--- config.mk ---
export PLATFORM = ihp-sg13g2
export DESIGN_NAME = postfix_eval
export DESIGN_NICKNAME = d
export VERILOG_FILES = /design/src/rtl/calc_pkg.sv /design/src/rtl/udiv32.sv /design/src/rtl/postfix_eval.sv
export SDC_FILE = /design/constraint.sdc
export NUM_CORES = 2
export LEC_CHECK = 0
export ABC_CLOCK_PERIOD_IN_PS = 5400
export BUFFER_PORTS_ARGS = -buffer_cell sg13g2_buf_2
export CAP_MARGIN = 5
export CORE_MARGIN = 22
export CORE_UTILIZATION = 59
export DETAILED_ROUTE_END_ITERATION = 10
export PLACE_DENSITY = 0.79
export SYNTH_ARGS = -nofsm -noshare
export SYNTH_HDL_FRONTEND = slang
export SYNTH_SLANG_ARGS = --single-unit
--- constraint.sdc ---
create_clock -name clk -period 5.4 [get_ports clk]
set_input_delay 0.54 -clock clk [delete_from_list [all_inputs] [get_ports clk]]
set_output_delay 0.54 -clock clk [all_outputs]
set_load 0.02 [all_outputs]
--- src/rtl/calc_pkg.sv ---
// Definitions shared by the keyboard-calculator pipeline stages.
// These cover the token layout, the operator codes and the error codes.
package calc_pkg;
    localparam int unsigned TOKEN_W = 33;
    localparam int unsigned OP_FLAG = 32;

    localparam logic [2:0] ADD        = 3'd0;
    localparam logic [2:0] SUB        = 3'd1;
    localparam logic [2:0] MUL        = 3'd2;
    localparam logic [2:0] DIV        = 3'd3;
    localparam logic [2:0] MO_NGOAC   = 3'd4;
    localparam logic [2:0] DONG_NGOAC = 3'd5;
    localparam logic [2:0] STOP       = 3'd6;

    localparam logic [1:0] ERR_NONE      = 2'd0;
    localparam logic [1:0] ERR_UNDERFLOW = 2'd1;
    localparam logic [1:0] ERR_OVERFLOW  = 2'd2;
    localparam logic [1:0] ERR_BADOP     = 2'd3;
endpackage

--- src/rtl/udiv32.sv ---
// Restoring unsigned 32/32 divider. It produces one quotient bit per cycle.
// The done output asserts exactly 32 cycles after start.
module udiv32 (
    input  logic        clk,
    input  logic        rst_n,
    input  logic        clr,
    input  logic        start,
    input  logic [31:0] dividend,
    input  logic [31:0] divisor,
    output logic [31:0] quotient,
    output logic        done
);
    logic [31:0] rem_q, rem_d, quo_q, quo_d, dvs_q, dvs_d;
    logic [4:0]  step_q, step_d;
    logic        busy_q, busy_d, done_q, done_d;

    function automatic logic [63:0] div_step(input logic [31:0] rem, input logic [31:0] quo,
                                             input logic [31:0] dvs);
        logic [32:0] sh;
        logic [33:0] trial;
        sh    = {rem, quo[31]};
        trial = {1'b0, sh} - {2'b00, dvs};
        if (!trial[33]) return {trial[31:0], quo[30:0], 1'b1};
        return {sh[31:0], quo[30:0], 1'b0};
    endfunction

    // The first bit is resolved in the start cycle, which lets done land 32 cycles later.
    always_comb begin
        rem_d  = rem_q;
        quo_d  = quo_q;
        dvs_d  = dvs_q;
        step_d = step_q;
        busy_d = busy_q;
        done_d = 1'b0;
        if (start) begin
            {rem_d, quo_d} = div_step('0, dividend, divisor);
            dvs_d  = divisor;
            step_d = 5'd1;
            busy_d = 1'b1;
        end else if (busy_q) begin
            {rem_d, quo_d} = div_step(rem_q, quo_q, dvs_q);
            step_d = step_q + 5'd1;
            if (step_q == 5'd31) begin
                busy_d = 1'b0;
                done_d = 1'b1;
            end
        end
    end

    always_ff @(posedge clk or negedge rst_n) begin
        if (!rst_n) begin
            rem_q <= '0; quo_q <= '0; dvs_q <= '0;
            step_q <= '0; busy_q <= 1'b0; done_q <= 1'b0;
        end else if (clr) begin
            rem_q <= '0; quo_q <= '0; dvs_q <= '0;
            step_q <= '0; busy_q <= 1'b0; done_q <= 1'b0;
        end else begin
            rem_q <= rem_d; quo_q <= quo_d; dvs_q <= dvs_d;
            step_q <= step_d; busy_q <= busy_d; done_q <= done_d;
        end
    end

    assign quotient = quo_q;
    assign done     = done_q;
endmodule

--- src/rtl/postfix_eval.sv ---
// Stack-based postfix evaluator. It pops tokens from the converter buffer and
// reports a signed 32-bit result, or a sticky error code.
module postfix_eval
    import calc_pkg::*;
#(
    parameter int unsigned DEPTH = 16
) (
    input  logic               clk,
    input  logic               rst_n,
    input  logic               clr,
    input  logic               buf_not_empty,
    input  logic [TOKEN_W-1:0] in,
    output logic               rd,
    output logic [31:0]        result,
    output logic               done,
    output logic [1:0]         err
);
    localparam int unsigned IW = $clog2(DEPTH);
    localparam int unsigned CW = IW + 1;

    localparam logic [2:0] S_REQ  = 3'd0;
    localparam logic [2:0] S_DEC  = 3'd1;
    localparam logic [2:0] S_DIV  = 3'd2;
    localparam logic [2:0] S_DONE = 3'd3;
    localparam logic [2:0] S_ERR  = 3'd4;

    logic [2:0]    state_q, state_d;
    logic [CW-1:0] cnt_q, cnt_d;
    logic [1:0]    err_q, err_d;
    logic [31:0]   result_q, result_d;
    logic [31:0]   stk_q [DEPTH];

    logic          wr_en;
    logic [IW-1:0] wr_idx, top_idx, below_idx, push_idx;
    logic [31:0]   wr_data, opa, opb, alu, a_mag, b_mag, quo, div_res;
    logic          div_start, div_done, is_opnd, few, full;
    logic [2:0]    code;

    assign top_idx   = IW'(cnt_q - CW'(1));
    assign below_idx = IW'(cnt_q - CW'(2));
    assign push_idx  = IW'(cnt_q);
    assign opa       = stk_q[below_idx];
    assign opb       = stk_q[top_idx];
    assign is_opnd   = !in[OP_FLAG];
    assign code      = in[2:0];
    assign few       = cnt_q < CW'(2);
    assign full      = cnt_q == CW'(DEPTH);

    // The divider sees magnitudes only, and the sign is applied afterwards.
    // The stack is frozen during S_DIV, so opa and opb still hold the operands.
    assign a_mag   = opa[31] ? -opa : opa;
    assign b_mag   = opb[31] ? -opb : opb;
    assign div_res = (opa[31] ^ opb[31]) ? -quo : quo;

    always_comb begin
        alu = opa * opb;
        if (code == ADD) alu = opa + opb;
        else if (code == SUB) alu = opa - opb;
    end

    udiv32 u_div (
        .clk(clk), .rst_n(rst_n), .clr(clr), .start(div_start),
        .dividend(a_mag), .divisor(b_mag), .quotient(quo), .done(div_done)
    );

    always_comb begin
        state_d   = state_q;
        cnt_d     = cnt_q;
        err_d     = err_q;
        result_d  = result_q;
        rd        = 1'b0;
        div_start = 1'b0;
        wr_en     = 1'b0;
        wr_idx    = below_idx;
        wr_data   = alu;
        case (state_q)
            S_REQ: begin
                rd = buf_not_empty;
                if (buf_not_empty) state_d = S_DEC;
            end
            S_DEC: begin
                state_d = S_REQ;
                if (is_opnd) begin
                    if (full) begin
                        err_d = ERR_OVERFLOW; state_d = S_ERR;
                    end else begin
                        wr_en = 1'b1; wr_idx = push_idx; wr_data = in[31:0];
                        cnt_d = cnt_q + CW'(1);
                    end
                end else begin
                    case (code)
                        ADD, SUB, MUL: begin
                            if (few) begin
                                err_d = ERR_UNDERFLOW; state_d = S_ERR;
                            end else begin
                                wr_en = 1'b1; cnt_d = cnt_q - CW'(1);
                            end
                        end
                        DIV: begin
                            if (few) begin
                                err_d = ERR_UNDERFLOW; state_d = S_ERR;
                            end else if (opb == '0) begin
                                err_d = ERR_BADOP; state_d = S_ERR;
                            end else begin
                                div_start = 1'b1; state_d = S_DIV;
                            end
                        end
                        STOP: begin
                            if (cnt_q == CW'(1)) begin
                                result_d = opb; state_d = S_DONE;
                            end else begin
                                err_d = ERR_UNDERFLOW; state_d = S_ERR;
                            end
                        end
                        default: begin
                            err_d = ERR_BADOP; state_d = S_ERR;
                        end
                    endcase
                end
            end
            S_DIV: begin
                if (div_done) begin
                    wr_en = 1'b1; wr_data = div_res;
                    cnt_d = cnt_q - CW'(1); state_d = S_REQ;
                end
            end
            S_DONE: begin
                cnt_d = '0; state_d = S_REQ;
            end
            S_ERR: ;
            default: state_d = S_REQ;
        endcase
        if (clr) begin
            rd = 1'b0; div_start = 1'b0; wr_en = 1'b0;
            state_d = S_REQ; cnt_d = '0; err_d = ERR_NONE; result_d = '0;
        end
    end

    always_ff @(posedge clk or negedge rst_n) begin
        if (!rst_n) begin
            state_q  <= S_REQ;
            cnt_q    <= '0;
            err_q    <= ERR_NONE;
            result_q <= '0;
        end else begin
            state_q  <= state_d;
            cnt_q    <= cnt_d;
            err_q    <= err_d;
            result_q <= result_d;
        end
    end

    always_ff @(posedge clk) begin
        if (wr_en) stk_q[wr_idx] <= wr_data;
    end

    assign result = result_q;
    assign done   = (state_q == S_DONE) && !clr;
    assign err    = err_q;
endmodule
--- ihp-sg13g2_excerpts/config.mk ---
# From ihp-sg13g2/config.mk (excerpt)
# The design's config.mk overrides what is set with ?=.
export DONT_USE_CELLS += \
sg13g2_lgcp_1 \
sg13g2_sighold \
sg13g2_slgcp_1 \
sg13g2_dfrbp_2
export IO_PLACER_V ?= Metal2
export IO_PLACER_H ?= Metal3
export MIN_ROUTING_LAYER    ?= Metal2
export MAX_ROUTING_LAYER    ?= Metal5
--- ihp-sg13g2_excerpts/tech.lef ---
# From ihp-sg13g2/lef/sg13g2_tech.lef (excerpt)
LAYER Metal1
  TYPE ROUTING ;
  DIRECTION HORIZONTAL ;
  PITCH 0.42 ;
  WIDTH 0.16 ;
END Metal1
LAYER Metal2
  TYPE ROUTING ;
  DIRECTION VERTICAL ;
  PITCH 0.48 ;
  WIDTH 0.20 ;
END Metal2
LAYER Metal3
  TYPE ROUTING ;
  DIRECTION HORIZONTAL ;
  PITCH 0.42 ;
  WIDTH 0.20 ;
END Metal3
LAYER Metal4
  TYPE ROUTING ;
  DIRECTION VERTICAL ;
  PITCH 0.48 ;
  WIDTH 0.20 ;
END Metal4
LAYER Metal5
  TYPE ROUTING ;
  DIRECTION HORIZONTAL ;
  PITCH 0.42 ;
  WIDTH 0.20 ;
END Metal5
# From ihp-sg13g2/lef/sg13g2_stdcell.lef (excerpt)
SITE CoreSite
  CLASS CORE ;
  SIZE 0.48 BY 3.78 ;
END CoreSite
--- ihp-sg13g2_excerpts/setRC.tcl ---
# From ihp-sg13g2/setRC.tcl (excerpt)
# kohm/um and pF/um, for estimates until the routed wires are extracted.
set_layer_rc -layer Metal2 -resistance 2.53519E-03 -capacitance 1.69121E-04
set_layer_rc -layer Metal3 -resistance 1.54329E-03 -capacitance 1.82832E-04
set_layer_rc -layer Metal4 -resistance 6.31424E-04 -capacitance 1.66454E-04
set_layer_rc -layer Metal5 -resistance 6.84051E-04 -capacitance 8.57431E-05
set_wire_rc -signal -resistance 2.07259E-03 -capacitance 1.73072E-04
set_wire_rc -clock -resistance 2.48603E-03 -capacitance 1.44812E-04
--- ihp-sg13g2_excerpts/cells.lib ---
/* An excerpt, not the whole library; the values are those that the flow read. Cells: for some kinds
   of gate, the type with the most total area after synthesis. It also covers part of the worst
   setup path after layout. Some of that path's arcs have their delay table, with only the index
   points near the path's slews and loads. Where several tables fit an arc's edges, the slowest sets
   its delay; tables that set no delay on this path are left out. Other cells, attributes and tables
   are omitted. */
/* ihp-sg13g2/lib/sg13g2_stdcell_typ_1p20V_25C.lib */
library (sg13g2_stdcell_typ_1p20V_25C) {
  delay_model : table_lookup;
  capacitive_load_unit (1,pf);
  leakage_power_unit : "1pW";
  time_unit : "1ns";
  voltage_unit : "1V";
  input_threshold_pct_fall : 50;
  input_threshold_pct_rise : 50;
  nom_temperature : 25;
  nom_voltage : 1.2;
  output_threshold_pct_fall : 50;
  output_threshold_pct_rise : 50;
  slew_lower_threshold_pct_fall : 20;
  slew_lower_threshold_pct_rise : 20;
  slew_upper_threshold_pct_fall : 80;
  slew_upper_threshold_pct_rise : 80;
  operating_conditions (sg13g2_stdcell_typ_1p20V_25C) {
    process : 1;
    temperature : 25;
    voltage : 1.2;
  }
  lu_table_template (TIMING_DELAY_7x7ds1) {
    variable_1 : input_net_transition;
    variable_2 : total_output_net_capacitance;
  }
  cell (sg13g2_a21oi_2) {
    area : 14.5152;
    pin (Y) {
      direction : "output";
      function : "!((A1*A2)+B1)";
      max_capacitance : 0.6;
      timing () {
        related_pin : "A2";
        timing_sense : negative_unate;
        timing_type : combinational;
        cell_fall (TIMING_DELAY_7x7ds1) {
          index_1 ("0.0186, 0.0966, 0.174");
          index_2 ("0.001, 0.0468");
          values ( \
            "0.0407251, 0.137925", \
            "0.0687005, 0.175312", \
            "0.0866366, 0.20758" \
          );
        }
      }
    }
    pin (A1) {
      direction : "input";
      capacitance : 0.00581304;
      rise_capacitance : 0.00575811;
      fall_capacitance : 0.00586796;
    }
    pin (A2) {
      direction : "input";
      capacitance : 0.00608028;
      rise_capacitance : 0.00617136;
      fall_capacitance : 0.0059892;
    }
    pin (B1) {
      direction : "input";
      capacitance : 0.00564011;
      rise_capacitance : 0.00578165;
      fall_capacitance : 0.00549856;
    }
  }
  cell (sg13g2_buf_2) {
    area : 9.072;
    pin (X) {
      direction : "output";
      function : "A";
      max_capacitance : 0.6;
      timing () {
        related_pin : "A";
        timing_sense : positive_unate;
        timing_type : combinational;
        cell_fall (TIMING_DELAY_7x7ds1) {
          index_1 ("0.0186, 0.0966, 0.174");
          index_2 ("0.001, 0.0468");
          values ( \
            "0.0610477, 0.122568", \
            "0.0973287, 0.160149", \
            "0.121182, 0.185907" \
          );
        }
      }
    }
    pin (A) {
      direction : "input";
      capacitance : 0.00261926;
      rise_capacitance : 0.002663;
      fall_capacitance : 0.00257552;
    }
  }
  cell (sg13g2_dfrbpq_1) {
    area : 48.9888;
    cell_leakage_power : 510.516;
    pin (Q) {
      direction : "output";
      function : "IQ";
      max_capacitance : 0.3;
    }
    pin (CLK) {
      direction : "input";
      capacitance : 0.00276968;
      rise_capacitance : 0.00296935;
      fall_capacitance : 0.00253673;
    }
    pin (D) {
      direction : "input";
      capacitance : 0.00141962;
      rise_capacitance : 0.00140953;
      fall_capacitance : 0.00142972;
    }
    pin (RESET_B) {
      direction : "input";
      capacitance : 0.00508666;
      rise_capacitance : 0.00509659;
      fall_capacitance : 0.00507838;
    }
    ff (IQ,IQN) {
      clear : "RESET_B'";
      clocked_on : "CLK";
      next_state : "D";
    }
  }
  cell (sg13g2_dfrbpq_2) {
    area : 50.8032;
    pin (Q) {
      direction : "output";
      function : "IQ";
      max_capacitance : 0.6;
      timing () {
        related_pin : "CLK";
        timing_sense : non_unate;
        timing_type : rising_edge;
        cell_rise (TIMING_DELAY_7x7ds1) {
          index_1 ("0.0186, 0.0966");
          index_2 ("0.0468, 0.078");
          values ( \
            "0.239245, 0.282804", \
            "0.276785, 0.320311" \
          );
        }
      }
    }
    pin (CLK) {
      direction : "input";
      capacitance : 0.00277906;
      rise_capacitance : 0.00297907;
      fall_capacitance : 0.00254571;
    }
    pin (D) {
      direction : "input";
      capacitance : 0.00142328;
      rise_capacitance : 0.00141333;
      fall_capacitance : 0.00143324;
    }
    pin (RESET_B) {
      direction : "input";
      capacitance : 0.00513072;
      rise_capacitance : 0.00514108;
      fall_capacitance : 0.00512209;
    }
    ff (IQ,IQN) {
      clear : "RESET_B'";
      clocked_on : "CLK";
      next_state : "D";
    }
  }
  cell (sg13g2_mux4_1) {
    area : 38.1024;
    cell_leakage_power : 464.975;
    pin (X) {
      direction : "output";
      function : "(A0*(!S0*!S1))+(A1*(S0*!S1))+(A2*(!S0*S1))+(A3*(S0*S1))";
      max_capacitance : 0.3;
    }
    pin (A0) {
      direction : "input";
      capacitance : 0.0027824;
      rise_capacitance : 0.00282588;
      fall_capacitance : 0.00273892;
    }
    pin (A1) {
      direction : "input";
      capacitance : 0.00275974;
      rise_capacitance : 0.00280055;
      fall_capacitance : 0.00271894;
    }
    pin (A2) {
      direction : "input";
      capacitance : 0.00278105;
      rise_capacitance : 0.0028228;
      fall_capacitance : 0.0027393;
    }
    pin (A3) {
      direction : "input";
      capacitance : 0.00284281;
      rise_capacitance : 0.00288339;
      fall_capacitance : 0.00280222;
    }
    pin (S0) {
      direction : "input";
      capacitance : 0.00824878;
      rise_capacitance : 0.00983066;
      fall_capacitance : 0.0066669;
    }
    pin (S1) {
      direction : "input";
      capacitance : 0.00501805;
      rise_capacitance : 0.0050733;
      fall_capacitance : 0.0049628;
    }
  }
  cell (sg13g2_nor3_1) {
    area : 9.072;
    pin (Y) {
      direction : "output";
      function : "!(A+B+C)";
      max_capacitance : 0.3;
      timing () {
        related_pin : "C";
        timing_sense : negative_unate;
        timing_type : combinational;
        cell_fall (TIMING_DELAY_7x7ds1) {
          index_1 ("0.174, 0.3294");
          index_2 ("0.001, 0.0234, 0.039");
          values ( \
            "0.0598103, 0.153787, 0.196343", \
            "0.0751983, 0.2049, 0.259877" \
          );
        }
      }
    }
    pin (A) {
      direction : "input";
      capacitance : 0.00301098;
      rise_capacitance : 0.00297013;
      fall_capacitance : 0.00305182;
    }
    pin (B) {
      direction : "input";
      capacitance : 0.00302226;
      rise_capacitance : 0.00301265;
      fall_capacitance : 0.00303188;
    }
    pin (C) {
      direction : "input";
      capacitance : 0.00289876;
      rise_capacitance : 0.00297618;
      fall_capacitance : 0.00282134;
    }
  }
  cell (sg13g2_o21ai_1) {
    area : 9.072;
    cell_leakage_power : 126.64;
    pin (Y) {
      direction : "output";
      function : "!((A1+A2)*B1)";
      max_capacitance : 0.3;
      timing () {
        related_pin : "A2";
        timing_sense : negative_unate;
        timing_type : combinational;
        cell_rise (TIMING_DELAY_7x7ds1) {
          index_1 ("0.0186, 0.0966");
          index_2 ("0.001, 0.0234, 0.039");
          values ( \
            "0.0584838, 0.216364, 0.323736", \
            "0.0878974, 0.251992, 0.359716" \
          );
        }
      }
    }
    pin (A1) {
      direction : "input";
      capacitance : 0.00337155;
      rise_capacitance : 0.00346418;
      fall_capacitance : 0.00327892;
    }
    pin (A2) {
      direction : "input";
      capacitance : 0.0033406;
      rise_capacitance : 0.00352754;
      fall_capacitance : 0.00315366;
    }
    pin (B1) {
      direction : "input";
      capacitance : 0.00320963;
      rise_capacitance : 0.00329962;
      fall_capacitance : 0.00311964;
    }
  }
  cell (sg13g2_or3_2) {
    area : 14.5152;
    pin (X) {
      direction : "output";
      function : "(A+B+C)";
      max_capacitance : 0.6;
      timing () {
        related_pin : "A";
        timing_sense : positive_unate;
        timing_type : combinational;
        cell_rise (TIMING_DELAY_7x7ds1) {
          index_1 ("0.174, 0.3294");
          index_2 ("0.001, 0.0468");
          values ( \
            "0.149609, 0.226001", \
            "0.195964, 0.276977" \
          );
        }
      }
    }
    pin (A) {
      direction : "input";
      capacitance : 0.00258569;
      rise_capacitance : 0.00259398;
      fall_capacitance : 0.00257739;
    }
    pin (B) {
      direction : "input";
      capacitance : 0.00252154;
      rise_capacitance : 0.00255633;
      fall_capacitance : 0.00248675;
    }
    pin (C) {
      direction : "input";
      capacitance : 0.00239671;
      rise_capacitance : 0.002495;
      fall_capacitance : 0.00229842;
    }
  }
  cell (sg13g2_xnor2_1) {
    area : 14.5152;
    cell_leakage_power : 194.767;
    pin (Y) {
      direction : "output";
      function : "!(A^B)";
      max_capacitance : 0.3;
      timing () {
        related_pin : "A";
        timing_sense : positive_unate;
        timing_type : combinational;
        when : "B";
        cell_fall (TIMING_DELAY_7x7ds1) {
          index_1 ("0.0186, 0.0966");
          index_2 ("0.001, 0.0234");
          values ( \
            "0.071193, 0.16795", \
            "0.106734, 0.203694" \
          );
        }
      }
    }
    pin (A) {
      direction : "input";
      capacitance : 0.00562179;
      rise_capacitance : 0.00565498;
      fall_capacitance : 0.0055886;
    }
    pin (B) {
      direction : "input";
      capacitance : 0.00508831;
      rise_capacitance : 0.00510961;
      fall_capacitance : 0.00506701;
    }
  }
}
== Yosys cells after proc, flatten, opt, wreduce, memory -nomap -nowiden ==
Memories as Yosys holds them, arrays and structs flattened.
Index checks and enable logic that the tools add are counted.
Cells by class
  add/sub/neg operators: 11
  multipliers: 1
  order comparisons: 1
  equality and inequality tests: 20
  multiplexer cells: 89
  bitwise operators: 1
  reductions and logical operators: 18
Operators with widths (number)
  2-to-1 mux 32 bit: 21
  2-to-1 mux 64 bit: 4
  negator 32 bit: 3
  case mux 32 bit (2 select lines): 1
  2-to-1 mux 5 bit: 9
  subtractor 33 x 32 -> 34 bit: 1
  subtractor 1 x 32 -> 33 bit: 1
  adder 32 bit: 1
  zero test 32 bit: 1
  multiplier 32 x 32 -> 32 bit: 1
  subtractor 32 bit: 1
  2-to-1 mux 1 bit: 29
  2-to-1 mux 3 bit: 9
  inequality test 4 bit, second input constant: 5
  2-to-1 mux 2 bit: 8
  case mux 5 bit (3 select lines): 1
  == test 3 x 2 -> 1 bit, second input constant: 4
  2-to-1 mux 4 bit: 3
  case mux 3 bit (4 select lines): 1
  adder 5 x 1 -> 5 bit, second input constant: 2
  == test 5 bit, second input constant: 2
  AND reduction 5 bit: 2
  nonzero test 2 bit: 5
  case mux 3 bit (3 select lines): 1
  other kinds (21): 25
Word-level totals
  flip-flop bits (word level): 145
  RAM bits: 512
  input bits: 37
  output and inout bits: 36
  word-level logic and storage cells: 152
  memories: 1
Memory list
  stk_q: depth 16, width 32, read ports 2, clocked after Yosys merged registers in 0, write ports 1, line postfix_eval.sv:31  | logic [31:0] stk_q [DEPTH];

== Depth between registers and ports, before layout ==
An unclocked memory read counts as a cell.
  depth after elaboration: 14
  mapped depth: 51
  mapped depth without buffers: 32

== Modules after synthesis ==
Synthesis repeated with hierarchy kept, for this count alone.
Second synthesis, totals
  cell total of the unflattened synthesis: 9507
  area total of the unflattened synthesis: 126580.0 µm²
Modules (own cells, without submodules)
  postfix_eval: instances 1, cells each 8632, area each 113941.0 µm², sequential area each 27139.8 µm²
  udiv32: instances 1, cells each 875, area each 12639.1 µm², sequential area each 5045.8 µm²

== Worst setup path after synthesis ==
No wires, ideal clock.
  path type: register to register
  from: register cnt_q[0]
  to: memory stk_q[14][31]
  library setup time: 0.131 ns
  arrival time: 5.311 ns
  data required time: 5.269 ns
  setup slack: -0.043 ns
  cell stages (with the launch flop): 47
  buffers on the path: 16
  clock period less this slack: 5.443 ns
  cells stage by stage: dfrbpq_1 buf_8 buf_16 buf_8 buf_8 mux4_1 mux4_1 buf_2 buf_4 nand2_1 buf_1 mux2_1 nor4_1 xor2_1 xor2_1 a21o_1 buf_1 nand2b_1 (+11 left out) and4_1 a221oi_1 a21o_1 buf_4 a221oi_1 or3_1 buf_4 nand3_1 a221oi_1 buf_2 o21ai_1 a22oi_1 nor2_2 xnor2_1 a221oi_1 buf_8 buf_16 a21oi_2
On the way
  word-level cells in the longest chain between the ends: 8
  elaborated cells on any way between the ends: 27
  those cells by class: add/sub: 4; mul: 1; order compare: 1; eq/ne: 1; mux: 18; bitwise: 1; memory: 1
RTL lines
  from (decl): line postfix_eval.sv:28  | logic [CW-1:0] cnt_q, cnt_d;
  from (signal assigned): line postfix_eval.sv:147  | cnt_q <= cnt_d;
  subtractor 5 x 1 -> 5 bit, or another cell as far along
  memory (16 x 32 bit) / 2-to-1 mux 1 bit (equally long branches)
  multiplier 32 x 32 -> 32 bit, or another cell as far along: line postfix_eval.sv:56  | alu = opa * opb;
  2-to-1 mux 32 bit / 2-to-1 mux 1 bit (equally long branches): line postfix_eval.sv:58, postfix_eval.sv:83
  2-to-1 mux 32 bit / case mux 1 bit (2 select lines) (equally long branches): line postfix_eval.sv:57, postfix_eval.sv:76
  2-to-1 mux 32 bit / 2-to-1 mux 1 bit (equally long branches): line postfix_eval.sv:84, postfix_eval.sv:133
  2-to-1 mux 32 bit / 2-to-1 mux 1 bit (equally long branches): line postfix_eval.sv:83, postfix_eval.sv:154
  case mux 32 bit (2 select lines) / 2-to-1 mux 1 bit (equally long branches): line postfix_eval.sv:76, postfix_eval.sv:154
  to (decl): line postfix_eval.sv:31
Several ways; a longest one is shown, not always the timed one.

== Worst setup path in the final report ==
  from: register cnt_q[1]
  to: memory stk_q[12][31]
The elaborated chain is that of the path after synthesis.

== Cells and area after synthesis, for the excerpt's cell types ==
Instances and area
  dfrbpq_1: number 657, total area 32185.6 µm²
  xnor2_1: number 789, total area 11452.5 µm²
  o21ai_1: number 1038, total area 9416.7 µm²
  mux4_1: number 243, total area 9258.9 µm²
  buf_2: number 200, total area 1814.4 µm²
  nor3_1: number 130, total area 1179.4 µm²
  a21oi_2: number 21, total area 304.8 µm²
  other types (32): number 5792, total area 56014.9 µm²
  all cells: number 8870, total area 121627.2 µm²

== Cell delays on the worst setup path of the routed design ==
Extracted parasitics: loads include the wires, and delays are computed at the effective capacitance, not at the whole load.
Launch
  path type: register to register
  launch clock arrival: 0.3682 ns
Arcs
  dfrbpq_2: pins CLK->Q, transitions rise->rise, wire delay to the input 0.0000 ns, slew at the input 0.0271 ns, output load 0.0648 pF, cell delay 0.2667 ns
  buf_8: pins A->X, transitions rise->rise, wire delay to the input 0.0029 ns, slew at the input 0.1376 ns, output load 0.0467 pF, cell delay 0.1250 ns
  buf_16: pins A->X, transitions rise->rise, wire delay to the input 0.0005 ns, slew at the input 0.0399 ns, output load 0.1073 pF, cell delay 0.0837 ns
  buf_8: pins A->X, transitions rise->rise, wire delay to the input 0.0080 ns, slew at the input 0.0426 ns, output load 0.0196 pF, cell delay 0.0748 ns
  nor2b_1: pins B_N->Y, transitions rise->rise, wire delay to the input 0.0004 ns, slew at the input 0.0240 ns, output load 0.0243 pF, cell delay 0.2104 ns
  buf_2: pins A->X, transitions rise->rise, wire delay to the input 0.0006 ns, slew at the input 0.2119 ns, output load 0.0469 pF, cell delay 0.1997 ns
  a22oi_1: pins B2->Y, transitions rise->fall, wire delay to the input 0.0004 ns, slew at the input 0.1039 ns, output load 0.0183 pF, cell delay 0.1479 ns
  a21oi_1: pins B1->Y, transitions fall->rise, wire delay to the input 0.0006 ns, slew at the input 0.1340 ns, output load 0.0269 pF, cell delay 0.2497 ns
  nor3_1: pins C->Y, transitions rise->fall, wire delay to the input 0.0008 ns, slew at the input 0.2466 ns, output load 0.0050 pF, cell delay 0.0867 ns
  buf_2: pins A->X, transitions fall->fall, wire delay to the input 0.0000 ns, slew at the input 0.0626 ns, output load 0.0208 pF, cell delay 0.1081 ns
  buf_8: pins A->X, transitions fall->fall, wire delay to the input 0.0006 ns, slew at the input 0.0445 ns, output load 0.0399 pF, cell delay 0.0886 ns
  o21ai_1: pins A2->Y, transitions fall->rise, wire delay to the input 0.0016 ns, slew at the input 0.0303 ns, output load 0.0149 pF, cell delay 0.1611 ns
  (+21 left out)
  or3_2: pins A->X, transitions rise->rise, wire delay to the input 0.0001 ns, slew at the input 0.1741 ns, output load 0.0326 pF, cell delay 0.2015 ns
  nand3_1: pins A->Y, transitions rise->fall, wire delay to the input 0.0018 ns, slew at the input 0.0810 ns, output load 0.0099 pF, cell delay 0.1223 ns
  a221oi_1: pins B2->Y, transitions fall->rise, wire delay to the input 0.0001 ns, slew at the input 0.1089 ns, output load 0.0039 pF, cell delay 0.1660 ns
  buf_2: pins A->X, transitions rise->rise, wire delay to the input 0.0000 ns, slew at the input 0.1212 ns, output load 0.0164 pF, cell delay 0.1253 ns
  o21ai_1: pins A1->Y, transitions rise->fall, wire delay to the input 0.0001 ns, slew at the input 0.0468 ns, output load 0.0080 pF, cell delay 0.0866 ns
  a22oi_1: pins B1->Y, transitions fall->rise, wire delay to the input 0.0001 ns, slew at the input 0.0680 ns, output load 0.0084 pF, cell delay 0.1215 ns
  nor2_2: pins A->Y, transitions rise->fall, wire delay to the input 0.0001 ns, slew at the input 0.1113 ns, output load 0.0068 pF, cell delay 0.0635 ns
  xnor2_1: pins A->Y, transitions fall->fall, wire delay to the input 0.0001 ns, slew at the input 0.0385 ns, output load 0.0072 pF, cell delay 0.1071 ns
  a221oi_1: pins B1->Y, transitions fall->rise, wire delay to the input 0.0001 ns, slew at the input 0.0621 ns, output load 0.0384 pF, cell delay 0.4446 ns
  buf_8: pins A->X, transitions rise->rise, wire delay to the input 0.0018 ns, slew at the input 0.5274 ns, output load 0.0956 pF, cell delay 0.2272 ns
  buf_16: pins A->X, transitions rise->rise, wire delay to the input 0.0048 ns, slew at the input 0.0752 ns, output load 0.0708 pF, cell delay 0.0966 ns
  a21oi_2: pins A2->Y, transitions rise->fall, wire delay to the input 0.0021 ns, slew at the input 0.0328 ns, output load 0.0078 pF, cell delay 0.0605 ns
End of the path
  arrival time: 7.0439 ns
  data required time: 5.6215 ns
  setup slack: -1.4225 ns

==> metrics <==
CP arrival 7040 ps; die area 248000 um2; Synth cell types 39; drt wl/cell 37.8 um; mapped cell area 122000 um2; Reg2Reg Depth 44; fillers 8594; vias in the first global route 74800; Lkg Pwr 4540 nW; Clock Skew 44.1 ps; synth top area cells dfrbpq_1, xnor2_1, o21ai_1; total CTS buffers 100; Vias/cell 7.26; Pins Over Slew Limit 0; FMAX 147 MHz; failing checks max-fanout violations, negative setup slack; CTS Hold Buffers Added 0; Ys Warns 1; r2r setup slk -1420 ps; Worst Hold Class flip-flop to flip-flop; H-tree Lvls 4; Startpoint Class flip-flop; worst relative slew slack 58.5%; FF/Latch Area 32200 um2; worst hold path cell count 2; Chip Width 498 um; Routed Wire Length 440 mm; initial antenna violation count 1; hold_sp u_div.dvs_q[30]; worst vdd ir 6.64 mV; WS Path Type flip-flop to flip-flop; part of the cycle the worst path needs 126%; Design Area, Final 150000 um2; Slowest-stage cell, CP a221oi_1; Finish-stage setup viols 401; DP Area 141000 um2; hpwl dp 305 mm; Total Nets Final 11700; # clock sinks 657; max-fanout violation count 2; Initial DRT Pass Iterations 6; chip height 498 um; area fraction of the dominant cell type after synthesis 26.5%; starting density of the core 59.6%; CP required 5620 ps; Cell Pwr Density 107 nW/um2; gr usage total 21.0%; antenna-violating nets left 0; pin count of the biggest net entering global routing 17; synthesis-stage register bit count 657; later-pin clock latency in the skew report 400 ps; unrepaired setup endpoints after global routing true; Vias 84700; crit-path max FO 8; Tapcells 0; Final WS setup -1420 ps; Tot Pwr 16.0 mW; first-pass GRT wire length 603 mm; Final Hold Fails 0; FP Rows 119; boundary pin count 73; CP most frequent cell a221oi_1; Multi-input gate area 77400 um2; most common cell after layout, fill and taps aside buf_1; crit-path max cell delay 440 ps; cell taking the most area after synthesis dfrbpq_1; Residual DRC 0; commonest cells after routing, fill and taps aside buf_1, nand2_1, o21ai_1; register area share after synthesis 26.5%; Hold Path End u_div.dvs_q[30]; CP Capture Type flip-flop; GP Congestion 0.647; status finished with violations; Clock Path Buffers 3; Port Buffer Count 72; reg-to-reg endpoint stk_q[12][31]; clock slew at reported path FFs 30 ps; Mapped Avg Cell Area 13.7 um2; share of cells above drive strength 1 9.05%; max cap viols 0; Min Clock Period, post-route 6820 ps; Starting DRT DRC Count 11800; core area 204000 um2; R2R Path Start cnt_q[1]; TritonCTS clock tree done; slew at the pin with the worst max-slew slack 1040 ps; Area Growth Syn to Fin 23.4%; total grt overflow 0; Root Buffer buf_16; Synth Instances 8870
## state kept, by name, indices dropped and copies added (netlist names)
register        cells
u_div.step_q        5
cnt_q               5
u_div.busy_q        1
stk_q             512
result             32
u_div.done          1
u_div.rem_q        32
u_div.quotient     32
err                 2
u_div.dvs_q        32
state_q             3
## critical path: cells and delay by family (launching register included)
family / cells / cell delay, ps
AOI/OAI and AO/OA: 16 / 2660
buffers and inverters: 13 / 1670
and+or+nand+nor: 9 / 1120
xor gates and xnor gates: 6 / 910
DFF: 1 / 270
## metal layers
metal   vias up  part of all wire, %  GRT usage (%)  routed length (um)
Metal4      968                   23           8.86              102000
Metal5        -                  1.7          0.346                7600
Metal1    35800                    -              -                   -
Metal2    37900                   39           48.9              170000
Metal3    10000                   37           28.8              161000
## cells in the mapped netlist
cell / count
nand2_1: 1169
o21ai_1: 1038
buf_1: 811
xnor2_1: 789
nor2_1: 734
dfrbpq_1: 657
a21oi_1: 601
mux2_1: 330
xor2_1: 282
mux4_1: 243
a21o_1: 200
buf_2: 200
nand3_1: 198
inv_1: 195
a22oi_1: 173
nand2b_1: 170
and2_1: 154
nor3_1: 130
a221oi_1: 123
or2_1: 106
nor2b_1: 104
buf_4: 99
buf_8: 80
nand4_1: 60
or3_1: 45
and3_1: 36
nor4_1: 30
and4_1: 22
a21oi_2: 21
buf_16: 10
nand3b_1: 10
nor2_2: 10
or4_1: 10
inv_2: 9
nor3_2: 7
nand2_2: 6
nor4_2: 6
inv_4: 1
tiehi: 1
## what timing repair did
item / in CTS / in global routing
resized for setup: 236 / 68
endpoints found under the setup margin: 356 / 454
gates cloned: 0 / 0
pin swaps: 210 / 161
setup buffers: 218 / 63
## where the power goes
part,total [mW],switching [mW],internal [mW]
combinational,4.39,2.59,1.80
sequential,6.86,0.0998,6.76
clock,4.79,1.73,3.06
## final cells by class
| class | count | share of cell area, % |
|---|---|---|
| Antenna cell | 7 | 0.0254 |
| Clock buffer | 114 | 3.45 |
| Clock inverter | 1 | 0.00363 |
| Inverter | 205 | 0.765 |
| Multi-Input combinational cell | 6807 | 51.5 |
| Sequential cell | 657 | 21.4 |
| Tie cell | 512 | 2.48 |
| Timing Repair Buffer | 3354 | 20.3 |
## worst max path at each step
| stage | startpoint | endpoint | slack, ps | cells after the start |
|---|---|---|---|---|
| 6_report | cnt_q[1] | stk_q[12][31] | -1420 | 44 |
| 5_1_grt | cnt_q[0] | stk_q[12][31] | -1620 | 45 |
| 4_1_cts | cnt_q[1] | stk_q[8][31] | -640 | 42 |
| 3_5_place_dp | cnt_q[1] | stk_q[1][31] | -1060 | 42 |
| 3_3_place_gp | cnt_q[1] | stk_q[5][31] | -810 | 43 |
| 2_1_floorplan | cnt_q[0] | stk_q[14][31] | 3 | 46 |
## per-stage QoR
stage	util [%]	instances	worst slack (ps)	setup TNS [ps]	hold slack [ps]
finish	73.6	11700	-1420	-281710	306
global route	73.5	11700	-1620	-375540	206
CTS	73.1	11600	-643	-93280	298
detailed placement	69.1	11300	-1060	-138880	290
global placement	69.1	11300	-808	-92040	282
floorplan	-	9381	2.90	0	270
## logic make-up (layout without fill, tap and decap cells)
logic type / after synthesis / after routing / share of synthesized area [%]
AOI/OAI and AO/OA: 2156 / 2156 / 17.6
and+or+nand+nor: 3007 / 3007 / 20.3
buffers and inverters: 1405 / 3674 / 10.4
DFF: 657 / 657 / 26.5
other: 1 / 519 / 0.00597
muxes: 573 / 573 / 12.5
xor gates and xnor gates: 1071 / 1071 / 12.8
(Power assumes the default switching activity.)
